## src/rtl/mem_access_ctrl.sv

```systemverilog
// mem_access_ctrl: sequences fetch/load/store accesses to a byte-addressed
// memory. Each accepted operation is IDLE -> ACCESS -> RESP (3 cycles).
// A rejected operation skips ACCESS and goes straight to RESP.
//
// Optional feature: define STORE_PROTECT_EN to reject stores below
// PROT_LIMIT (the protected program region).
//
// Ports:
//   clk, rst_n             clock, synchronous active-low reset
//   req_valid/req_ready    request handshake (accept on edge when both high)
//   req_op                 00 fetch, 01 load, 10 store, 11 reserved
//   req_addr, req_wdata    load/store address, store data
//   pc_load, pc_in         branch: load PC (IDLE only, wins over a request)
//   pc, instr, rdata       program counter, last instruction, last load data
//   done, err              one-cycle completion pulse, rejected qualifier
//   mem_add/mem_write/mem_wd/mem_rd   memory port (mem_rd is combinational)
module mem_access_ctrl #(
  parameter logic [7:0] PC_RESET   = 8'd0,
  parameter logic [7:0] PROT_LIMIT = 8'd44
) (
  input  logic        clk,
  input  logic        rst_n,
  input  logic        req_valid,
  output logic        req_ready,
  input  logic [1:0]  req_op,
  input  logic [7:0]  req_addr,
  input  logic [7:0]  req_wdata,
  input  logic        pc_load,
  input  logic [7:0]  pc_in,
  output logic [7:0]  pc,
  output logic [19:0] instr,
  output logic [7:0]  rdata,
  output logic        done,
  output logic        err,
  output logic [7:0]  mem_add,
  output logic        mem_write,
  output logic [7:0]  mem_wd,
  input  logic [19:0] mem_rd
);

  localparam logic [1:0] OP_FETCH = 2'b00;
  localparam logic [1:0] OP_LOAD  = 2'b01;
  localparam logic [1:0] OP_STORE = 2'b10;
  localparam logic [1:0] OP_RSVD  = 2'b11;

  typedef enum logic [1:0] {IDLE, ACCESS, RESP} state_t;

  state_t     state, state_nxt;
  logic [1:0] op_q;
  logic [7:0] addr_q, wdata_q;
  logic       rej_q;

  logic       accept, reject, prot_hit;
  logic [7:0] acc_addr;

  assign req_ready = (state == IDLE) && !pc_load;
  assign accept    = req_valid && req_ready;
  // Fetches take their address from the PC, not from req_addr.
  assign acc_addr  = (req_op == OP_FETCH) ? pc : req_addr;

`ifdef STORE_PROTECT_EN
  assign prot_hit = (req_op == OP_STORE) && (req_addr < PROT_LIMIT);
`else
  logic prot_unused;
  assign prot_unused = ^PROT_LIMIT;
  assign prot_hit    = 1'b0;
`endif

  // A 4-byte window starting above 252 would run off the end of memory.
  assign reject = (acc_addr > 8'd252) || (req_op == OP_RSVD) || prot_hit;

  always_ff @(posedge clk) begin
    if (!rst_n) begin
      state   <= IDLE;
      pc      <= PC_RESET;
      instr   <= '0;
      rdata   <= '0;
      op_q    <= '0;
      addr_q  <= '0;
      wdata_q <= '0;
      rej_q   <= 1'b0;
    end else begin
      state <= state_nxt;
      if (state == IDLE && pc_load) pc <= pc_in;
      if (accept) begin
        op_q    <= req_op;
        addr_q  <= acc_addr;
        wdata_q <= req_wdata;
        rej_q   <= reject;
      end
      // ACCESS is only ever entered for non-rejected operations.
      if (state == ACCESS) begin
        case (op_q)
          OP_FETCH: begin
            instr <= mem_rd;
            pc    <= pc + 8'd4;
          end
          OP_LOAD: rdata <= mem_rd[7:0];
          default: ;
        endcase
      end
    end
  end

  always_comb begin
    state_nxt = state;
    mem_add   = '0;
    mem_write = 1'b0;
    mem_wd    = '0;
    done      = 1'b0;
    err       = 1'b0;
    case (state)
      IDLE: if (accept) state_nxt = reject ? RESP : ACCESS;
      ACCESS: begin
        mem_add   = addr_q;
        mem_write = (op_q == OP_STORE);
        mem_wd    = (op_q == OP_STORE) ? wdata_q : 8'd0;
        state_nxt = RESP;
      end
      RESP: begin
        done      = 1'b1;
        err       = rej_q;
        state_nxt = IDLE;
      end
      default: state_nxt = IDLE;
    endcase
  end

endmodule

```

## config.mk

```make
export PLATFORM = ihp-sg13g2
export DESIGN_NAME = mem_access_ctrl
export DESIGN_NICKNAME = d
export VERILOG_FILES = /design/src/rtl/mem_access_ctrl.sv
export SDC_FILE = /design/constraint.sdc
export NUM_CORES = 1
export LEC_CHECK = 0
export BUFFER_PORTS_ARGS = -buffer_cell sg13g2_buf_2
export CORE_AREA = 20 20 157 92
export DETAILED_ROUTE_END_ITERATION = 8
export DIE_AREA = 0 0 177 112
export PLACE_DENSITY = 0.9
export SLEW_MARGIN = 20
export SYNTH_ARGS = -nofsm -noshare
export SYNTH_HDL_FRONTEND = slang
export SYNTH_SLANG_ARGS = --single-unit
```

## constraint.sdc

```tcl
create_clock -name clk -period 1.7 [get_ports clk]
set_clock_uncertainty 0.1 [all_clocks]
set_input_delay 0.17 -clock clk [delete_from_list [all_inputs] [get_ports clk]]
set_output_delay 0.17 -clock clk [all_outputs]
set_load 0.005 [all_outputs]
```

==> flow_metrics.env, run 1 <==
export IMPL_status="finished, violations left"
export IMPL_violations="fanout limit"
export IMPL_num_io_pins=106
export IMPL_layout_common_cells="106 x buf_2, 75 x nand2_1, 57 x dfrbpq_1, 57 x tiehi, 51 x a21oi_1"
export IMPL_die_w_microns=177
export IMPL_fmax_ghz=0.6941
export IMPL_p_comb_share_pct=8.2
export IMPL_seqPwrFrac_pct=57.6
export IMPL_synth_top_cell_by_area="dfrbpq_1"
export IMPL_vias=3015
export IMPL_relSlewSlack_pct=89.72
export IMPL_worst_pin_slew_ns=0.2579
export IMPL_routed_top_layer="Metal5"
export IMPL_grt_max_degree=17
export IMPL_crit_fanout=8
export IMPL_overflow=0
export IMPL_insertion_delay_ns=0.33
export IMPL_crit_chain="nor2b_2, buf_1, and2_1, buf_2"
export IMPL_place_area_sq_um=6427
export IMPL_route_detailed_drc=0
export IMPL_power_density_nw_per_um2=438.1
export IMPL_ant_nets=0
export IMPL_synth_area_per_cell_sq_um=16.43
export IMPL_path_clk_slew_ns=0.03
export IMPL_fanout_violations=1
export IMPL_drt_pass1_iter_count=4
export IMPL_die_area_sq_um=19820
export IMPL_area_growth_pct=48.73
export IMPL_syn_inst=308
export IMPL_p_sw_share_pct=17.15
export IMPL_initial_core_util_pct=54.37
export IMPL_fin_crit_sh_pct=84.75
export IMPL_clockPowerShare_pct=34.2
export IMPL_cts_sinks=57
export IMPL_row_count=18
export IMPL_cp_arrival_ns=1.17
export IMPL_yosys_warnings=1
export IMPL_power_leakage_nw=177.0
export IMPL_drive_above_1_share_pct=24.12
export IMPL_max_stage_delay_ns=0.24
export IMPL_syn_area_sq_um=5060
export IMPL_n_fill_cell=337
export IMPL_layout_setup_ws_ns=0.2593
export IMPL_ys_ff_latch=57
export IMPL_p_int_mw=2.732
export IMPL_ir_drop_v=0.005743
export IMPL_gp_congestion=0.5188
export IMPL_wl_metal4_microns=997
export IMPL_synth_comb_area_leader="simple AND/OR/NAND/NOR gates"
export IMPL_cp_slowest_cell="dfrbpq_1"
export IMPL_drv_cap=0
export IMPL_finalHoldViolations=0
export IMPL_cts_tree="built"
export IMPL_wl_metal2_microns=7630
export IMPL_cts_resized=0
export IMPL_p_sw_mw=0.5655
export IMPL_hp_class="in -> reg"
export IMPL_drtIter0Drc=273
export IMPL_fp_dieH_microns=112
export IMPL_timing_setup_tns_ns=0
export IMPL_grt_antenna_before_repair=0
export IMPL_core_sq_um=9308
export IMPL_wl_metal3_microns=5124
export IMPL_cts_path_max_buffers=2
export IMPL_holdBufCountCts=40
export IMPL_final_common_cell="buf_2"
export IMPL_rsz0062_at_grt="false"
export IMPL_tapCellCount=0
export IMPL_crit_type="reg -> out"
export IMPL_routed_wl_microns=13800
export IMPL_drt_vias_per_instance=5.594
export IMPL_io_buffer_count=105
export IMPL_fin_crit_ns=1.441
export IMPL_synth_top_area_share_pct=55.18
export IMPL_synth_cell_types=28
export IMPL_drv_slew=0
export IMPL_cts_buffers=17
export IMPL_final_cell_area_sq_um=7526
export IMPL_yosys_area_share_simple_pct=23.41
export IMPL_cts_root_buffer="buf_4"
export IMPL_num_nets_final=584
export IMPL_grt_util_all_layers_pct=9.544
export IMPL_yosys_top_cells_area="dfrbpq_1 55%, nand2_1 11%, a21oi_1 9.1%"
export IMPL_grt_pass1_vias=3051
export IMPL_hpwl_microns=9024
export IMPL_post_cts_setup_buffer_count=0
export IMPL_cp_required_ns=1.43
export IMPL_synth_compound_area_share_pct=12.94
export IMPL_total_power_mw=3.297
export IMPL_grt_first_pass_wirelength_microns=20960
export IMPL_detailedPlace_worstSlack_ns=0.3661
export IMPL_h_tree_depth=4
export IMPL_synthXorXnorAreaFrac_pct=0
export IMPL_ys_seq_area_share_pct=55.18
export IMPL_timing_hold_ws_ns=0.01911
export IMPL_finalSetupViolCount=0
export IMPL_start_kind="flop"
export IMPL_synthMuxAreaShare_pct=4.303
export IMPL_wl_per_cell_microns=25.60
export IMPL_critPathCaptureType="output port"
export IMPL_antennaDiodeCount=0
==> area by class of cell <==
class | instances | area [sq um] | share of cell area (%)
tie | 57 | 413.7 | 5.497
multi-input combinational | 225 | 2058 | 27.34
inverter | 5 | 27.22 | 0.3616
clock buffer | 17 | 391.9 | 5.207
sequential | 57 | 2792 | 37.10
timing repair buffer | 171 | 1805 | 23.99
clock inverter | 7 | 38.10 | 0.5063
==> cells by family (layout without fill, tap and decap cells) <==
family / Yosys count / after routing
flops: 57 / 57
simple gates: 143 / 143
other cells: 1 / 57
compound gates: 70 / 70
mux: 12 / 12
buf+inv: 25 / 200
==> cells in the mapped netlist <==
cell type	number
nor2_1	15
buf_1	11
nor4_2	1
nor2b_1	2
a21o_1	1
nand2_1	75
buf_8	1
nand4_1	2
nor3_2	2
o21ai_1	13
and3_1	2
nand2_2	2
nand3b_1	1
a221oi_1	2
inv_1	5
nor2b_2	1
or2_1	1
buf_2	8
dfrbpq_1	57
nand2b_1	2
a21oi_1	51
nor3_1	3
nor2_2	1
and2_1	31
a22oi_1	3
nand3_1	2
mux2_1	12
tiehi	1
==> state kept, by name (all words and copies together) (netlist names) <==
register	flops
state	2
pc	8
addr_q	8
wdata_q	8
instr	20
op_q	2
rdata	8
rej_q	1
==> power groups by stage <==
stage / Sequential (mW) / Combinational [mW] / Clock, mW
final: 1.90 / 0.271 / 1.13
after global routing: 1.90 / 0.294 / 1.20
after CTS: 1.90 / 0.256 / 1.14
after detailed placement: 1.91 / 0.197 / 0
after global placement: 1.91 / 0.193 / 0
after floorplan: 1.91 / 0.107 / 0
==> metal layers <==
| metal | track usage [%] | up-vias |
|---|---|---|
| Metal1 | - | 1469 |
| Metal2 | 27.17 | 1388 |
| Metal3 | 12.48 | 154 |
| Metal4 | 0.5870 | 4 |
| Metal5 | 0 | - |
==> stage by stage <==
step,instances,util [%]
floorplan,364,-
global placement,474,69.04
detailed placement,474,69.04
CTS,538,80.68
global route,539,80.86
finish,539,80.86
==> worst max-delay path: cells and delay by family (launching register included) <==
kind | cells | cell delay [ns]
flops | 1 | 0.24
simple gates | 2 | 0.33
buf+inv | 2 | 0.28
==> path summary, 6_finish.rpt <==
path	slack (ns)	endpoint	cells past startpoint	from
worst min register to register	0.20	wdata_q[7]	2	wdata_q[7]
worst max register to register	0.28	instr[8]	6	state[0]
worst min-delay path	0.02	addr_q[5]	5	req_addr[5]
worst max-delay path	0.26	mem_add[0]	4	state[0]
Power figures use the tool's default switching activity.
==> run 2, diff against run 1 <==
CORE_AREA = 20 20 162 95   (was 20 20 157 92)
DIE_AREA = 0 0 182 115   (was 0 0 177 112)
PLACE_DENSITY = 0.84   (was 0.9)
clock period = 1.4 ns   (was 1.7 ns; I/O delays follow)
==> flow_metrics.env, run 2 (synthesized netlist as in run 1, its figures left out) <==
export IMPL_cp_required_ns=1.16
export IMPL_core_sq_um=10170
export IMPL_cts_tree="built"
export IMPL_fp_dieH_microns=115
export IMPL_rrSetupSlack_ns=0.12
export IMPL_crit_fanout=8
export IMPL_startpoint="op_q[1]"
export IMPL_insertion_delay_ns=0.29
export IMPL_cts_buffers=17
export IMPL_cpMostUsedCell="buf_2"
export IMPL_fin_crit_sh_pct=93.48
export IMPL_cp_slowest_cell="dfrbpq_1"
export IMPL_max_stage_delay_ns=0.20
export IMPL_initial_core_util_pct=49.76
export IMPL_critPathCaptureType="output port"
export IMPL_num_io_pins=106
export IMPL_place_area_sq_um=6461
export IMPL_drt_pass1_iter_count=4
export IMPL_drv_cap=0
export IMPL_wl_per_cell_microns=23.78
export IMPL_detailedPlace_worstSlack_ns=0.1370
export IMPL_h_tree_depth=4
export IMPL_instances_no_fill=538
export IMPL_worst_pin_slew_ns=0.2490
export IMPL_violations="fanout limit"
export IMPL_drt_vias_per_instance=5.082
export IMPL_vias=2734
export IMPL_crit_chain="inv_1, nor4_2, buf_2, and2_1, buf_2"
export IMPL_grt_max_degree=17
export IMPL_die_w_microns=182
export IMPL_overflow=0
export IMPL_placedCellCount=477
export IMPL_reg2reg_depth=6
export IMPL_status="finished, violations left"
export IMPL_whs_path_depth=3
export IMPL_regMostFlops="instr"
export IMPL_hold_end="pc[0]"
export IMPL_hp_start="pc_in[0]"
export IMPL_largest_reg_flops=20
export IMPL_fin_crit_ns=1.309
export IMPL_rsz0062_at_grt="false"
export IMPL_antennaDiodeCount=0
export IMPL_num_nets_final=583
export IMPL_r2r_end="instr[19]"
export IMPL_cp_arrival_ns=1.07
export IMPL_routed_wl_microns=12790
export IMPL_route_detailed_drc=0
export IMPL_timing_setup_tns_ns=0
export IMPL_drive_above_1_share_pct=25.28
export IMPL_area_growth_pct=55.25
export IMPL_tapCellCount=0
export IMPL_power_leakage_nw=215.1
export IMPL_post_cts_setup_buffer_count=0
export IMPL_grt_first_pass_wirelength_microns=19550
export IMPL_layout_common_cells="111 x buf_2, 75 x nand2_1, 57 x dfrbpq_1, 57 x tiehi, 51 x a21oi_1"
export IMPL_n_fill_cell=414
export IMPL_r2r_start="state[0]"
export IMPL_relSlewSlack_pct=90.07
export IMPL_final_common_cell="buf_2"
export IMPL_finalHoldViolations=0
export IMPL_drv_slew=0
export IMPL_fanout_violations=1
export IMPL_ir_drop_v=0.01036
export IMPL_grt_util_all_layers_pct=8.462
export IMPL_final_cell_area_sq_um=7856
export IMPL_io_buffer_count=105
export IMPL_cts_path_max_buffers=2
export IMPL_hp_class="in -> reg"
export IMPL_path_clk_slew_ns=0.03
export IMPL_drtIter0Drc=106
export IMPL_grt_pass1_vias=2963
export IMPL_hpwl_microns=9786
export IMPL_crit_type="reg -> out"
export IMPL_die_area_sq_um=20930
export IMPL_cts_root_buffer="buf_8"
export IMPL_finalSetupViolCount=0
export IMPL_cts_sinks=57
export IMPL_layout_setup_ws_ns=0.09122
export IMPL_row_count=19
export IMPL_start_kind="flop"
export IMPL_ant_nets=0
export IMPL_gp_congestion=0.5657
export IMPL_fmax_ghz=0.7641
export IMPL_fin_util_pct=77.25
export IMPL_power_density_nw_per_um2=634.6
export IMPL_grt_antenna_before_repair=0
==> run 2: report_power, final <==
part           internal (mW)  switching [mW]
logic                  0.164           0.152
clock network           1.72           0.640
registers               2.28          0.0291
total                   4.16           0.822
==> run 2: area by class of cell <==
class,instances,area [sq um],area share (%)
Multi-Input combinational cell,225,2058,26.19
Sequential cell,57,2792,35.54
Clock buffer,17,749.3,9.538
Timing Repair Buffer,170,1778,22.63
Tie cell,57,413.7,5.266
Clock inverter,7,38.10,0.4850
Inverter,5,27.22,0.3464
==> run 2: how the worst max path moves through the flow <==
stage | end | slack [ns] | cells past startpoint
final | mem_wd[7] | 0.09 | 5
after global routing | instr[19] | 0.01 | 6
after CTS | mem_add[2] | 0.03 | 4
after detailed placement | instr[1] | 0.14 | 6
after global placement | instr[1] | 0.22 | 6
after floorplan | pc[6] | 0.31 | 6
==> run 2: worst max-delay path, delay by kind of cell, from the launching register on <==
family	cells	cell delay, ns
buffers and inverters	3	0.30
AND/OR/NAND/NOR	2	0.29
flip-flops	1	0.20
==> run 2: through the flow <==
stage	hold slack (ns)	total power, mW
6_report	0.01993	4.985
3_3_place_gp	0.1835	2.564
3_5_place_dp	0.1908	2.572
5_1_grt	0.02310	5.109
2_1_floorplan	0.1451	2.448
4_1_cts	0.002747	5.000
==> run 2: layer usage <==
layer   GRT usage (%)  vias up  wire, microns
Metal1              -     1468              -
Metal2          20.27     1244           6641
Metal3          14.43       22           6075
Metal4              0        0             76
Metal5              0        -              0
==> run 2: what timing repair did <==
action / CTS / global route
resized for setup: 0 / 2
endpoints found under the setup margin: 0 / 12
hold endpoints to repair: 40 / 1
hold buffers: 36 / 1
